[config.mk]
export PLATFORM = ihp-sg13g2
export DESIGN_NAME = pipe_hazard_ctrl_flat
export DESIGN_NICKNAME = d
export VERILOG_FILES = /design/src/rtl/pipe_hazard_ctrl_pkg.sv /design/src/rtl/pipe_hazard_ctrl_if.sv /design/src/rtl/pipe_hazard_ctrl_fwd_unit.sv /design/src/rtl/pipe_hazard_ctrl.sv /design/src/flat_wrapper.sv
export SDC_FILE = /design/constraint.sdc
export NUM_CORES = 1
export LEC_CHECK = 0
export BUFFER_PORTS_ARGS = -buffer_cell sg13g2_buf_2
export CAP_MARGIN = 20
export CORE_MARGIN = 20
export CORE_UTILIZATION = 40
export DETAILED_ROUTE_END_ITERATION = 8
export PLACE_DENSITY = 0.73
export SYNTH_ARGS = -nofsm -noshare
export SYNTH_HDL_FRONTEND = slang
export SYNTH_SLANG_ARGS = --single-unit
export TNS_END_PERCENT = 10
[constraint.sdc]
create_clock -name clk -period 4.1 [get_ports clk]
set_clock_uncertainty 0.2 [all_clocks]
set_input_delay 0 -clock clk [delete_from_list [all_inputs] [get_ports clk]]
set_output_delay 0 -clock clk [all_outputs]
set_load 0.1 [all_outputs]
[src/rtl/pipe_hazard_ctrl_pkg.sv]
`default_nettype none
// ============================================================================
//  Module   : pipe_pkg
//  Purpose  : Shared types, encodings and helpers for the pipeline hazard
//             controller of the 5-stage RV32I core.
//  Revision : 1.0 - initial release
// ============================================================================
package pipe_pkg;

  // Sequencer state encoding
  typedef logic [1:0] state_t;
  localparam state_t RUN      = 2'd0;
  localparam state_t MEM_WAIT = 2'd1;
  localparam state_t TIMEOUT  = 2'd2;

  // EX operand source selects
  typedef logic [1:0] fwd_t;
  localparam fwd_t FWD_RF    = 2'b00;
  localparam fwd_t FWD_EXMEM = 2'b01;
  localparam fwd_t FWD_MEMWB = 2'b10;

  // Architectural zero register; never a forwarding or hazard source
  localparam logic [4:0] REG_ZERO = 5'd0;

  // Operand source for one EX register: the youngest in-flight writer wins
  function automatic fwd_t fwd_sel(input logic [4:0] rs,
                                   input logic [4:0] mem_rd, input logic mem_we,
                                   input logic [4:0] wb_rd,  input logic wb_we);
    fwd_t sel;
    sel = FWD_RF;
    if (mem_we && (mem_rd != REG_ZERO) && (mem_rd == rs)) begin
      sel = FWD_EXMEM;
    end else if (wb_we && (wb_rd != REG_ZERO) && (wb_rd == rs)) begin
      sel = FWD_MEMWB;
    end
    return sel;
  endfunction

endpackage
`default_nettype wire

[src/rtl/pipe_hazard_ctrl_if.sv]
`default_nettype none
// ============================================================================
//  Module   : pipe_hazard_ctrl_if
//  Purpose  : Pipeline-side status in, stage enables / flushes / forwarding
//             selects out, bundled between the datapath and the sequencer.
//  Revision : 1.0 - initial release
// ============================================================================
interface pipe_hazard_ctrl_if #(
  parameter int CNT_W = 16
);
  // Pipeline status toward the controller
  logic [4:0]       id_rs1;
  logic [4:0]       id_rs2;
  logic [4:0]       ex_rs1;
  logic [4:0]       ex_rs2;
  logic [4:0]       ex_rd;
  logic             ex_we;
  logic             ex_is_load;
  logic [4:0]       mem_rd;
  logic             mem_we;
  logic [4:0]       wb_rd;
  logic             wb_we;
  logic             branch_taken;
  logic             dmem_req;
  logic             dmem_ready;
  // Controller decisions toward the pipeline
  logic             pc_en;
  logic             ifid_en;
  logic             ifid_flush;
  logic             idex_en;
  logic             idex_flush;
  logic             exmem_en;
  logic             memwb_en;
  logic [1:0]       fwd_a;
  logic [1:0]       fwd_b;
  logic             timeout_err;
  logic [CNT_W-1:0] stall_cnt;

  // Datapath side
  modport master (
    output id_rs1, id_rs2, ex_rs1, ex_rs2, ex_rd, ex_we, ex_is_load,
           mem_rd, mem_we, wb_rd, wb_we, branch_taken, dmem_req, dmem_ready,
    input  pc_en, ifid_en, ifid_flush, idex_en, idex_flush, exmem_en,
           memwb_en, fwd_a, fwd_b, timeout_err, stall_cnt
  );

  // Controller side
  modport slave (
    input  id_rs1, id_rs2, ex_rs1, ex_rs2, ex_rd, ex_we, ex_is_load,
           mem_rd, mem_we, wb_rd, wb_we, branch_taken, dmem_req, dmem_ready,
    output pc_en, ifid_en, ifid_flush, idex_en, idex_flush, exmem_en,
           memwb_en, fwd_a, fwd_b, timeout_err, stall_cnt
  );
endinterface
`default_nettype wire

[src/rtl/pipe_hazard_ctrl_fwd_unit.sv]
`default_nettype none
// ============================================================================
//  Module   : fwd_unit
//  Purpose  : Combinational EX-stage operand forwarding selects.
//  Revision : 1.0 - initial release
// ============================================================================
module fwd_unit
  import pipe_pkg::*;
(
  input  logic [4:0] ex_rs1,
  input  logic [4:0] ex_rs2,
  input  logic [4:0] mem_rd,
  input  logic       mem_we,
  input  logic [4:0] wb_rd,
  input  logic       wb_we,
  output fwd_t       fwd_a,
  output fwd_t       fwd_b
);

  // Each operand independently picks EX/MEM, then MEM/WB, then the register file
  always_comb begin
    fwd_a = fwd_sel(ex_rs1, mem_rd, mem_we, wb_rd, wb_we);
    fwd_b = fwd_sel(ex_rs2, mem_rd, mem_we, wb_rd, wb_we);
  end

endmodule
`default_nettype wire

[src/rtl/pipe_hazard_ctrl.sv]
`default_nettype none
// ============================================================================
//  Module   : pipe_hazard_ctrl
//  Purpose  : Central pipeline sequencer: stage enables/bubbles for load-use,
//             taken branches and data-memory waits, watchdog, stall counter
//             and EX operand forwarding.
//  Revision : 1.0 - initial release
// ============================================================================
module pipe_hazard_ctrl
  import pipe_pkg::*;
#(
  parameter int MAX_WAIT = 16,
  parameter int CNT_W    = 16
) (
  input  logic               clk,
  input  logic               rst,
  pipe_hazard_ctrl_if.slave  bus
);

  localparam int WCW = (MAX_WAIT < 1) ? 1 : $clog2(MAX_WAIT + 1);

  state_t           fsm_q,         fsm_d;
  logic [WCW-1:0]   wait_cnt_q,    wait_cnt_d;
  logic             timeout_err_q, timeout_err_d;
  logic [CNT_W-1:0] stall_cnt_q,   stall_cnt_d;

  logic w_load_use;
  logic w_freeze;
  logic w_pc_en, w_ifid_en, w_ifid_flush, w_idex_en, w_idex_flush;
  logic w_exmem_en, w_memwb_en;
  fwd_t w_fwd_a, w_fwd_b;

  fwd_unit u_fwd (
    .ex_rs1 (bus.ex_rs1),
    .ex_rs2 (bus.ex_rs2),
    .mem_rd (bus.mem_rd),
    .mem_we (bus.mem_we),
    .wb_rd  (bus.wb_rd),
    .wb_we  (bus.wb_we),
    .fwd_a  (w_fwd_a),
    .fwd_b  (w_fwd_b)
  );

  // Hazard and freeze detection; a MEM_WAIT cycle with ready decodes as RUN
  always_comb begin
    w_load_use = bus.ex_is_load && bus.ex_we && (bus.ex_rd != REG_ZERO) &&
                 ((bus.ex_rd == bus.id_rs1) || (bus.ex_rd == bus.id_rs2));
    w_freeze   = ((fsm_q == RUN)      && bus.dmem_req && !bus.dmem_ready) ||
                 ((fsm_q == MEM_WAIT) && !bus.dmem_ready) ||
                 (fsm_q == TIMEOUT);
  end

  // Stage enable / bubble decode, highest priority first
  always_comb begin
    w_pc_en      = 1'b1;
    w_ifid_en    = 1'b1;
    w_ifid_flush = 1'b0;
    w_idex_en    = 1'b1;
    w_idex_flush = 1'b0;
    w_exmem_en   = 1'b1;
    w_memwb_en   = 1'b1;
    if (rst) begin
      {w_pc_en, w_ifid_en, w_idex_en, w_exmem_en, w_memwb_en} = 5'b0;
      w_ifid_flush = 1'b1;
      w_idex_flush = 1'b1;
    end else if (w_freeze) begin
      {w_pc_en, w_ifid_en, w_idex_en, w_exmem_en, w_memwb_en} = 5'b0;
    end else if (bus.branch_taken) begin
      w_ifid_flush = 1'b1;
      w_idex_flush = 1'b1;
    end else if (w_load_use) begin
      // Hold PC and IF/ID, push a bubble into ID/EX, let the load advance
      w_pc_en      = 1'b0;
      w_ifid_en    = 1'b0;
      w_idex_flush = 1'b1;
    end
  end

  // Next-state for sequencer, watchdog and saturating stall counter
  always_comb begin
    fsm_d         = fsm_q;
    wait_cnt_d    = wait_cnt_q;
    timeout_err_d = timeout_err_q;
    stall_cnt_d   = stall_cnt_q;
    case (fsm_q)
      RUN: begin
        if (bus.dmem_req && !bus.dmem_ready) begin
          fsm_d      = MEM_WAIT;
          wait_cnt_d = WCW'(1);
        end
      end
      MEM_WAIT: begin
        if (bus.dmem_ready) begin
          fsm_d      = RUN;
          wait_cnt_d = '0;
        end else if (wait_cnt_q == WCW'(MAX_WAIT)) begin
          fsm_d         = TIMEOUT;
          timeout_err_d = 1'b1;
        end else begin
          wait_cnt_d = wait_cnt_q + WCW'(1);
        end
      end
      TIMEOUT: begin
        timeout_err_d = 1'b1;
      end
      default: begin
        fsm_d      = RUN;
        wait_cnt_d = '0;
      end
    endcase
    if (!w_pc_en && (stall_cnt_q != {CNT_W{1'b1}})) begin
      stall_cnt_d = stall_cnt_q + CNT_W'(1);
    end
  end

  // State registers; reset overrides every state including TIMEOUT
  always_ff @(posedge clk) begin
    if (rst) begin
      fsm_q         <= RUN;
      wait_cnt_q    <= '0;
      timeout_err_q <= 1'b0;
      stall_cnt_q   <= '0;
    end else begin
      fsm_q         <= fsm_d;
      wait_cnt_q    <= wait_cnt_d;
      timeout_err_q <= timeout_err_d;
      stall_cnt_q   <= stall_cnt_d;
    end
  end

  assign bus.pc_en       = w_pc_en;
  assign bus.ifid_en     = w_ifid_en;
  assign bus.ifid_flush  = w_ifid_flush;
  assign bus.idex_en     = w_idex_en;
  assign bus.idex_flush  = w_idex_flush;
  assign bus.exmem_en    = w_exmem_en;
  assign bus.memwb_en    = w_memwb_en;
  assign bus.fwd_a       = rst ? FWD_RF : w_fwd_a;
  assign bus.fwd_b       = rst ? FWD_RF : w_fwd_b;
  assign bus.timeout_err = timeout_err_q;
  assign bus.stall_cnt   = stall_cnt_q;

endmodule
`default_nettype wire

[src/flat_wrapper.sv]
// flat-port wrapper written by rule: the top's interface ports become plain ports
module pipe_hazard_ctrl_flat import pipe_pkg::*;
#(
  parameter int MAX_WAIT = 16,
  parameter int CNT_W    = 16
)
  (clk, rst, bus_id_rs1, bus_id_rs2, bus_ex_rs1, bus_ex_rs2, bus_ex_rd, bus_ex_we, bus_ex_is_load, bus_mem_rd, bus_mem_we, bus_wb_rd, bus_wb_we, bus_branch_taken, bus_dmem_req, bus_dmem_ready, bus_pc_en, bus_ifid_en, bus_ifid_flush, bus_idex_en, bus_idex_flush, bus_exmem_en, bus_memwb_en, bus_fwd_a, bus_fwd_b, bus_timeout_err, bus_stall_cnt);
  pipe_hazard_ctrl_if #(.CNT_W(CNT_W)) bus_i ();
  input  logic clk;
  input  logic rst;
  input wire logic [$bits(bus_i.id_rs1)-1:0] bus_id_rs1;
  input wire logic [$bits(bus_i.id_rs2)-1:0] bus_id_rs2;
  input wire logic [$bits(bus_i.ex_rs1)-1:0] bus_ex_rs1;
  input wire logic [$bits(bus_i.ex_rs2)-1:0] bus_ex_rs2;
  input wire logic [$bits(bus_i.ex_rd)-1:0] bus_ex_rd;
  input wire logic [$bits(bus_i.ex_we)-1:0] bus_ex_we;
  input wire logic [$bits(bus_i.ex_is_load)-1:0] bus_ex_is_load;
  input wire logic [$bits(bus_i.mem_rd)-1:0] bus_mem_rd;
  input wire logic [$bits(bus_i.mem_we)-1:0] bus_mem_we;
  input wire logic [$bits(bus_i.wb_rd)-1:0] bus_wb_rd;
  input wire logic [$bits(bus_i.wb_we)-1:0] bus_wb_we;
  input wire logic [$bits(bus_i.branch_taken)-1:0] bus_branch_taken;
  input wire logic [$bits(bus_i.dmem_req)-1:0] bus_dmem_req;
  input wire logic [$bits(bus_i.dmem_ready)-1:0] bus_dmem_ready;
  output wire logic [$bits(bus_i.pc_en)-1:0] bus_pc_en;
  output wire logic [$bits(bus_i.ifid_en)-1:0] bus_ifid_en;
  output wire logic [$bits(bus_i.ifid_flush)-1:0] bus_ifid_flush;
  output wire logic [$bits(bus_i.idex_en)-1:0] bus_idex_en;
  output wire logic [$bits(bus_i.idex_flush)-1:0] bus_idex_flush;
  output wire logic [$bits(bus_i.exmem_en)-1:0] bus_exmem_en;
  output wire logic [$bits(bus_i.memwb_en)-1:0] bus_memwb_en;
  output wire logic [$bits(bus_i.fwd_a)-1:0] bus_fwd_a;
  output wire logic [$bits(bus_i.fwd_b)-1:0] bus_fwd_b;
  output wire logic [$bits(bus_i.timeout_err)-1:0] bus_timeout_err;
  output wire logic [$bits(bus_i.stall_cnt)-1:0] bus_stall_cnt;
  assign bus_i.id_rs1 = bus_id_rs1;
  assign bus_i.id_rs2 = bus_id_rs2;
  assign bus_i.ex_rs1 = bus_ex_rs1;
  assign bus_i.ex_rs2 = bus_ex_rs2;
  assign bus_i.ex_rd = bus_ex_rd;
  assign bus_i.ex_we = bus_ex_we;
  assign bus_i.ex_is_load = bus_ex_is_load;
  assign bus_i.mem_rd = bus_mem_rd;
  assign bus_i.mem_we = bus_mem_we;
  assign bus_i.wb_rd = bus_wb_rd;
  assign bus_i.wb_we = bus_wb_we;
  assign bus_i.branch_taken = bus_branch_taken;
  assign bus_i.dmem_req = bus_dmem_req;
  assign bus_i.dmem_ready = bus_dmem_ready;
  assign bus_pc_en = bus_i.pc_en;
  assign bus_ifid_en = bus_i.ifid_en;
  assign bus_ifid_flush = bus_i.ifid_flush;
  assign bus_idex_en = bus_i.idex_en;
  assign bus_idex_flush = bus_i.idex_flush;
  assign bus_exmem_en = bus_i.exmem_en;
  assign bus_memwb_en = bus_i.memwb_en;
  assign bus_fwd_a = bus_i.fwd_a;
  assign bus_fwd_b = bus_i.fwd_b;
  assign bus_timeout_err = bus_i.timeout_err;
  assign bus_stall_cnt = bus_i.stall_cnt;
  pipe_hazard_ctrl #(.MAX_WAIT(MAX_WAIT), .CNT_W(CNT_W)) u_core (.clk(clk), .rst(rst), .bus(bus_i));
endmodule
=== After elaboration in Yosys (flattened, before gate mapping) ===
Index checks and enable logic that the tools add are counted.

* Add/sub/neg operators: 2
* Multiply operators: 0
* Div/mod/pow operators: 0
* Order comparisons: 0
* Eq/ne operators: 15
* Shifts and indexed selects: 0
* Mux-type cells: 30
* Bitwise gates (word level): 1
* Reduce and logical (&&, ||, !) cells: 27

{| class="wikitable"
|+ Operators with widths
! operator !! number
|-
| 5-bit == test || 6
|-
| 2-bit 2-to-1 mux || 9
|-
| 16-bit by 1-bit adder with 16-bit output (second input constant) || 1
|-
| 16-bit != test (second input constant) || 1
|-
| 1-bit 2-to-1 mux || 15
|-
| 5-bit 2-to-1 mux || 3
|-
| 5-bit case mux with 3 select lines || 1
|-
| 5-bit nonzero test || 3
|-
| 1-bit logical AND || 14
|-
| 3-bit AND reduction || 3
|-
| 2-bit != test (second input constant) || 3
|-
| 3-bit != test (second input constant) || 2
|-
| 2-bit case mux with 3 select lines || 1
|-
| 5-bit by 1-bit adder with 5-bit output (second input constant) || 1
|-
| 5-bit == test (second input constant) || 1
|-
| 1-bit logical OR || 3
|-
| 2-bit by 1-bit == test with 1-bit output (second input constant) || 1
|-
| 2-bit == test (second input constant) || 1
|-
| 1-bit zero test || 2
|-
| 2-bit zero test || 1
|-
| 1-bit case mux with 2 select lines || 1
|-
| 2-bit nonzero test || 1
|-
| 1-bit inverter || 1
|}

* Flip-flop bits (word level): 24
* Latch bits: 0
* RAM bits: 0
* ROM bits: 0
* Input bits: 44
* Output and inout bits: 28
* Word-level logic and storage cells: 79
* Memories kept: 0

=== Logic depth before layout (Yosys ltp) ===
Gate-level depths: netlist (run 1).

* Word-level depth: 9
* Gate-level depth with buffers: 8
* Mapped depth without buffers: 6

=== Modules after synthesis ===
Synthesis (run 1) repeated with hierarchy kept, for this count alone.

* Cell total of the unflattened synthesis: 223
* Area, all modules: 3229.5 um^2

{| class="wikitable"
|+ Modules (own cells, without submodules)
! module !! times used !! cells each !! area each (um^2) !! seq. area each (um^2)
|-
| pipe_hazard_ctrl || 1 || 189 || 2797.7 || 1175.7
|-
| fwd_unit || 1 || 34 || 431.8 || 0.0
|}

=== Worst setup path after synthesis (run 1) ===
No wires, ideal clock.

* Path kind: reg-to-output
* Start point: register u_core.fsm_q[0]
* End point: output bus_pc_en
* Arrival time: 2.495 ns
* Required time: 3.900 ns
* Slack: 1.405 ns
* Cell stages (with the launch flop): 7
* Path buffers: 2
* Path through: dfrbpq_1 > or2_1 > a221oi_1 > o21ai_1 > buf_1 > inv_1 > buf_1

* Longest elaborated chain between the ends: 7
* Elaborated cells between the ends (all ways): 10
* Those cells by class: eq/ne (2); mux (2); reduce/logical (6)

{| class="wikitable"
|+ Ends and longest elaborated chain
! element !! RTL line !! source
|-
| start: declaration || pipe_hazard_ctrl.sv:22 || <nowiki>state_t fsm_q, fsm_d;</nowiki>
|-
| start signal: assignment || pipe_hazard_ctrl.sv:124 || <nowiki>fsm_q <= fsm_d;</nowiki>
|-
| 2-bit zero test || pipe_hazard_ctrl.sv:48 || <nowiki>w_freeze = ((fsm_q == RUN) && bus.dmem_req && !bus.dmem_ready) ||</nowiki>
|-
| 1-bit logical AND (2 in series) || pipe_hazard_ctrl.sv:48 ||
|-
| 1-bit logical OR || pipe_hazard_ctrl.sv:48 ||
|-
| 1-bit logical OR * || pipe_hazard_ctrl.sv:49 || <nowiki>((fsm_q == MEM_WAIT) && !bus.dmem_ready) ||</nowiki>
|-
| 1-bit 2-to-1 mux * (2 in series) || -- ||
|-
| end: declaration || flat_wrapper.sv:25 || <nowiki>output wire logic [$bits(bus_i.pc_en)-1:0] bus_pc_en;</nowiki>
|}

Mark *: on every way between the ends. The rest lies on a longest branch, timed or not.

=== Worst setup path in the final report (run 1) ===
* Start point: register u_core.fsm_q[0]
* End point: output bus_pc_en

* Longest elaborated chain between the ends: 7
* Elaborated cells between the ends (all ways): 10
* Those cells by class: eq/ne (2); mux (2); reduce/logical (6)

{| class="wikitable"
|+ Ends and longest elaborated chain
! element !! RTL line !! source
|-
| 2-bit zero test || pipe_hazard_ctrl.sv:48 ||
|-
| 1-bit logical AND (2 in series) || pipe_hazard_ctrl.sv:48 ||
|-
| 1-bit logical OR || pipe_hazard_ctrl.sv:48 ||
|-
| 1-bit logical OR * || pipe_hazard_ctrl.sv:49 ||
|-
| 1-bit 2-to-1 mux * || pipe_hazard_ctrl.sv:66 || <nowiki>end else if (w_freeze) begin</nowiki>
|-
| 1-bit 2-to-1 mux * || pipe_hazard_ctrl.sv:62 || <nowiki>if (rst) begin</nowiki>
|}

Marked as above.

==> results of run 1 <==
==> worst max path at each step <==
| stage | slack (ps) | to |
|---|---|---|
| floorplan | 1410 | bus_pc_en |
| finish | 2230 | bus_pc_en |
| global route | 2060 | bus_pc_en |
| global placement | 2340 | u_core.bus.stall_cnt[1] |
| CTS | 2200 | bus_pc_en |
| detailed placement | 2270 | u_core.bus.stall_cnt[1] |
==> worst max-delay path: cells and delay by family, from the launching register on <==
family	cells	cell delay, ps
and+or+nand+nor	1	150
DFF	1	240
AOI/OAI and AO/OA	2	740
buffers and inverters	2	340
==> metrics by stage <==
stage          std cells  instance area, sq um  utilization
2_1_floorplan        243                  3370            -
3_3_place_gp         310                  3980        0.537
3_5_place_dp         310                  3980        0.537
4_1_cts              318                  4110        0.553
5_1_grt              318                  4110        0.553
6_report             318                  4110        0.553
==> logic make-up after synthesis <==
| family | synth area share |
|---|---|
| buffers and inverters | 0.0476 |
| xor gates and xnor gates | 0.150 |
| other | 0.00227 |
| and+or+nand+nor | 0.266 |
| DFF | 0.367 |
| muxes | 0.0113 |
| AOI/OAI and AO/OA | 0.156 |
==> synthesized netlist by cell type <==
| library cell | n |
|---|---|
| sg13g2_a21o_1 | 13 |
| sg13g2_a21oi_1 | 18 |
| sg13g2_a221oi_1 | 4 |
| sg13g2_a22oi_1 | 2 |
| sg13g2_and2_1 | 8 |
| sg13g2_and3_1 | 2 |
| sg13g2_and3_2 | 1 |
| sg13g2_and4_1 | 6 |
| sg13g2_and4_2 | 1 |
| sg13g2_buf_1 | 9 |
| sg13g2_dfrbpq_1 | 24 |
| sg13g2_inv_1 | 16 |
| sg13g2_mux2_1 | 2 |
| sg13g2_nand2_1 | 7 |
| sg13g2_nand2_2 | 1 |
| sg13g2_nand2b_1 | 1 |
| sg13g2_nand3_1 | 15 |
| sg13g2_nand3b_1 | 4 |
| sg13g2_nand4_1 | 2 |
| sg13g2_nor2_1 | 18 |
| sg13g2_nor2b_1 | 5 |
| sg13g2_nor3_1 | 5 |
| sg13g2_nor4_1 | 7 |
| sg13g2_o21ai_1 | 10 |
| sg13g2_or2_1 | 2 |
| sg13g2_or4_1 | 3 |
| sg13g2_tiehi | 1 |
| sg13g2_xnor2_1 | 11 |
| sg13g2_xor2_1 | 22 |
==> area by class of cell <==
cell class / count / area (sq um) / area share
clock buffer: 5 / 72.6 / 0.0177
sequential: 24 / 1180 / 0.286
multi-input combinational: 170 / 1870 / 0.455
inverter: 16 / 87.1 / 0.0212
timing repair buffer: 79 / 729 / 0.178
tie: 24 / 174 / 0.0424
==> where the power goes <==
part | switching, mW | internal (mW)
clock | 0.0500 | 0.0450
combinational | 0.0590 | 0.0336
sequential | 0.00329 | 0.320
total | 0.112 | 0.399
==> sequential cells by signal (all words and copies together), names as in the netlist <==
| register | flops |
|---|---|
| u_core.bus.stall_cnt | 16 |
| u_core.wait_cnt_q | 5 |
| u_core.fsm_q | 2 |
| u_core.bus.timeout_err | 1 |
==> per-layer routing <==
layer   wire (um)  up-vias
Metal1          -      959
Metal2       3540      720
Metal3       3430       14
Metal4         48        0
Metal5          0        -
==> results.cfg, run 1 <==
[finish]
antennaDiodeCount = 0
num-fill-cells = 427
drive_gt1_frac = 0.248
commonest_non_fill_non_tap_cell_in_the_layout = sg13g2_buf_2
synthToLayoutAreaGrowth_pct = 28.2
commonest_cells_after_routing_fill_and_taps_aside = sg13g2_buf_2 (71), sg13g2_dfrbpq_1 (24), sg13g2_tiehi (24), sg13g2_xor2_1 (22)
layout.nets = 364

[clock_network]
clk_transition_reported_paths_ps = 50
cts_hold_repair.buffers = 3
clkSinkCount = 24
cts_buffers = 5
cts_resized = 0
cts.repair_timing.setup_buffer_count = 0
root_buffer = sg13g2_buf_4
ctsLongestPathBuffers = 2
insertion_delay_ps = 190
htree_num_levels = 2
clock_tree_from_tritoncts = built

[yosys]
synthesis.area_per_instance_sq_um = 14.6
synth_warnings = 1
synth.cell_area_sq_um = 3200
synth_cell_types = 29
synth_top_area_frac = 0.367
ys_top_cells_by_area = sg13g2_dfrbpq_1 (37%), sg13g2_xor2_1 (10%), sg13g2_a21o_1 (5.2%), sg13g2_a21oi_1 (5.1%), sg13g2_xnor2_1 (5.0%)
ys_ff_latch = 24
seq_area_frac_synth = 0.367
yosysTopAreaCell = sg13g2_dfrbpq_1
synthCells = 220

[global_route]
groute.layer.metal3.usage = 0.100
grt_start_max_net_pins = 9
gr-usage-metal4 = 0
grt_usage = 0.0582
grt.overflow.total = 0
grt.busiest_layer = Metal2
vias_in_the_first_global_route = 1785
globalRoutemetal2Util = 0.137
global_route_wire_length_before_repair_mm = 10.8
antenna_found_initial = 0

[placed_design]
detailedPlacementHpwl_mm = 5.91
globalplace.congestion = 0.600
portBuffers = 71
pre_cts_ws_ps = 2270

[die]
n_tap_cell = 0
row_cnt = 22
area_of_the_core_sq_um = 7420
top_level_port_count = 72
die_h_um = 129
initial_core_util = 0.431
floorplan.die.width_um = 129
fp.dieArea_sq_um = 16800

[routing]
viasPerCell = 5.32
first_iter_violations = 69
drcViolationCount = 0
routed_wirelength_mm = 7.02
antenna_violating_nets_left = 0
num_vias = 1693
drt_pass1_iterations = 4
drt-wirelength-per-cell_um = 22.1

[setup_path]
start_kind = flop
slowest_delay_ps = 370
r2r_slack_ps = 2250
r2r_start = u_core.fsm_q[0]
setup.worst_path.start = u_core.fsm_q[0]
cp_slowest_cell = sg13g2_a221oi_1
critical_path.max_fanout = 8
timing_worst_setup_path_type = flop to output pin
regToRegEndpoint = u_core.bus.stall_cnt[1]
critical_path_at_ps = 1670
endpoint_kind = output pin
ff2ff_path_depth = 7
crit_chain = or2_1 -> a221oi_1 -> o21ai_1 -> inv_1 -> buf_2
cp.required_ps = 3900

[timing]
fmax_ghz = 0.534
final.period_utilization = 0.456
hold_ws_ps = 98.0
number_of_max_fanout_violations_in_the_final_report = 0
finalHoldViolations = 0
setup-violations-final = 0
fin_ws_ps = 2230
timing_max_transition_violations_final = 0
timing.slew.headroom = 0.831
worst-slew-pin-transition_ps = 424
unrepaired_setup_endpoints_after_global_routing = false
layout_min_cycle_time_ps = 1870
setup_tns_ps = 0

[hold_path]
hold_path_class = flop to flop
min_delay_path_depth = 2
hold-path-endpoint = u_core.bus.timeout_err
timing.hold.worst.start = u_core.bus.timeout_err

[power]
ir_drop_uv = 2900
total_power_uw = 511
power.density_nw_per_um2 = 125
power.static_leakage_nw = 226

[flow_run]
drv.max_cap_violation_count = 0

[status]
status = finished clean
Power figures use the tool's default switching activity.
==> run 2: changes to the inputs <==
--- a/config.mk
+++ b/config.mk
@@ -5,6 +5,7 @@
 export SDC_FILE = /design/constraint.sdc
 export NUM_CORES = 1
 export LEC_CHECK = 0
+export ABC_AREA = 1
 export BUFFER_PORTS_ARGS = -buffer_cell sg13g2_buf_2
 export CAP_MARGIN = 20
 export CORE_MARGIN = 20
==> constraint.sdc (replaced) <==
create_clock -name clk -period 1.85 [get_ports clk]
set_clock_uncertainty 0.2 [all_clocks]
set_input_delay 0 -clock clk [delete_from_list [all_inputs] [get_ports clk]]
set_output_delay 0 -clock clk [all_outputs]
set_load 0.1 [all_outputs]
==> results.cfg, run 2 <==
[status]
status = finished clean

[timing]
timing.slew.headroom = 0.906
layout_min_cycle_time_ps = 1800
fmax_ghz = 0.557
fin_ws_ps = 54.7
final.period_utilization = 0.970
setup-violations-final = 0
timing_max_transition_violations_final = 0
worst-slew-pin-transition_ps = 237
unrepaired_setup_endpoints_after_global_routing = true
hold_ws_ps = 36.3
number_of_max_fanout_violations_in_the_final_report = 0
finalHoldViolations = 0

[placed_design]
globalplace.congestion = 0.603
pre_cts_ws_ps = 28.7
portBuffers = 71
detailedPlacementHpwl_mm = 5.91

[yosys]
synth_warnings = 1
synth_top_area_frac = 0.366
synthCells = 243
post-synth-top-count-cell = sg13g2_nand2_1
synth.cell_area_sq_um = 3210
dominantRegCellSynth = sg13g2_dfrbpq_1
ys_top_cells_by_area = sg13g2_dfrbpq_1 (37%), sg13g2_xnor2_1 (7.7%), sg13g2_nand2_1 (7.5%), sg13g2_a21oi_1 (7.3%), sg13g2_nor2_1 (5.6%)
yosysTopAreaCell = sg13g2_dfrbpq_1
synth_cell_types = 26
seq_area_frac_synth = 0.366
synthTopCellsByCount = sg13g2_nand2_1 (33), sg13g2_inv_1 (31), sg13g2_a21oi_1 (26)
synthesis.area_per_instance_sq_um = 13.2
ys_ff_latch = 24

[finish]
commonest_cells_after_routing_fill_and_taps_aside = sg13g2_buf_2 (73), sg13g2_inv_1 (30), sg13g2_nand2_1 (29), sg13g2_a21oi_1 (26), sg13g2_tiehi (24)
largest_reg_flops = 16
commonest_non_fill_non_tap_cell_in_the_layout = sg13g2_buf_2
synthToLayoutAreaGrowth_pct = 33.5
layout.nets = 402
drive_gt1_frac = 0.287
antennaDiodeCount = 0

[routing]
drcViolationCount = 0
drt_pass1_iterations = 4
drt-wirelength-per-cell_um = 19.9
viasPerCell = 4.99
antenna_violating_nets_left = 0
num_vias = 1791
first_iter_violations = 99
routed_wirelength_mm = 7.15

[power]
ir_drop_uv = 2540
power.density_nw_per_um2 = 280
power.static_leakage_nw = 215

[hold_path]
timing.hold.worst.start = bus_branch_taken
hold_path_class = input pin to flop

[setup_path]
r2r_slack_ps = 50
critical_path_at_ps = 1680
slowest_delay_ps = 200
timing_worst_setup_path_type = flop to flop
cp.required_ps = 1730
crit_chain = nand2_2 -> nor3_2 -> nand4_1 -> nor3_2 -> nand3_1 -> nor3_2 -> nand3_1 -> buf_1 -> nand2_2 -> buf_2 -> a21oi_2
start_kind = flop
setup.worst_path.start = u_core.bus.stall_cnt[0]
endpoint_kind = flop
timing.critical_path.mode_cell = sg13g2_nor3_2
critical_path.max_fanout = 8
r2r_start = u_core.bus.stall_cnt[0]
cp_slowest_cell = sg13g2_dfrbpq_2

[die]
fp.dieArea_sq_um = 16800
area_of_the_core_sq_um = 7420
row_cnt = 22
n_tap_cell = 0
initial_core_util = 0.433
die_h_um = 130
top_level_port_count = 72
floorplan.die.width_um = 130

[clock_network]
clk_transition_reported_paths_ps = 50
clock_tree_from_tritoncts = built
cts_buffers = 5
ctsLongestPathBuffers = 2
clkSinkCount = 24
root_buffer = sg13g2_buf_4
insertion_delay_ps = 190
htree_num_levels = 2

[global_route]
global_route_wire_length_before_repair_mm = 11.5
grt.overflow.total = 0
grt_usage = 0.0598
vias_in_the_first_global_route = 1917
antenna_found_initial = 0
grt_start_max_net_pins = 9

[flow_run]
drv.max_cap_violation_count = 0
run 2: cell count changes after synthesis, sizes merged, moves of 6 or more:
cell	change
a21o	-13
nor2	+7
nand2	+29
a21oi	+10
xor2	-10
xnor2	+6
and4	-7
inv	+16
run 2: kinds of logic (layout without fill, tap and decap cells):
logic type / after synthesis / in the layout / synth area share
AOI/OAI and AO/OA: 38 / 38 / 0.114
buffers and inverters: 40 / 133 / 0.0893
and+or+nand+nor: 111 / 111 / 0.298
other: 1 / 24 / 0.00226
DFF: 24 / 24 / 0.366
xor gates and xnor gates: 29 / 29 / 0.131
run 2: timing repair:
action,CTS,global route
hold buffers,6,0
setup buffers,0,9
endpoints found under the hold margin,11,0
gates resized for setup,0,11
setup endpoints to repair,0,15
run 2: final timing paths:
check        cells past startpoint                       to
min reg2reg                      2   u_core.bus.timeout_err
min                              6  u_core.bus.stall_cnt[1]
max reg2reg                     11  u_core.bus.stall_cnt[0]
max                             11  u_core.bus.stall_cnt[0]
run 2: final cells by class:
type	count	area [sq um]
Timing Repair Buffer	93	869
Tie cell	24	174
Sequential cell	24	1180
Fill cell	431	3140
Multi-Input combinational cell	178	1790
Inverter	32	178
Clock buffer	8	94.3
run 2: through the flow:
step | cell area [sq um] | power [mW] | cells | setup TNS [ps] | utilization
6_report | 4290 | 1.20 | 359 | 0 | 0.577
3_5_place_dp | 3990 | 0.964 | 336 | 0 | 0.537
4_1_cts | 4180 | 1.20 | 350 | 0 | 0.563
2_1_floorplan | 3400 | 0.889 | 266 | -194 | -
3_3_place_gp | 3990 | 0.961 | 336 | 0 | 0.537
5_1_grt | 4290 | 1.25 | 359 | -824 | 0.577
run 2: worst max-delay path: cells and delay by family, from the launching register on:
kind | cells | cell delay [ps]
simple gates | 8 | 1010
buf+inv | 2 | 210
flops | 1 | 200
compound gates | 1 | 50
run 2: routing by layer:
metal   routed length [um]  vias to the layer above  global-route usage  share of wire
Metal2                3670                      758               0.143           0.51
Metal3                3390                       20               0.101           0.47
Metal5                   0                        -                   0              0
Metal1                   -                     1013                   -              -
Metal4                  89                        0                   0          0.012
run 2: where the power goes:
group | switching [mW] | internal, mW | total [mW]
clock | 0.113 | 0.118 | 0.231
sequential | 0.00560 | 0.716 | 0.721
combinational | 0.162 | 0.0858 | 0.247
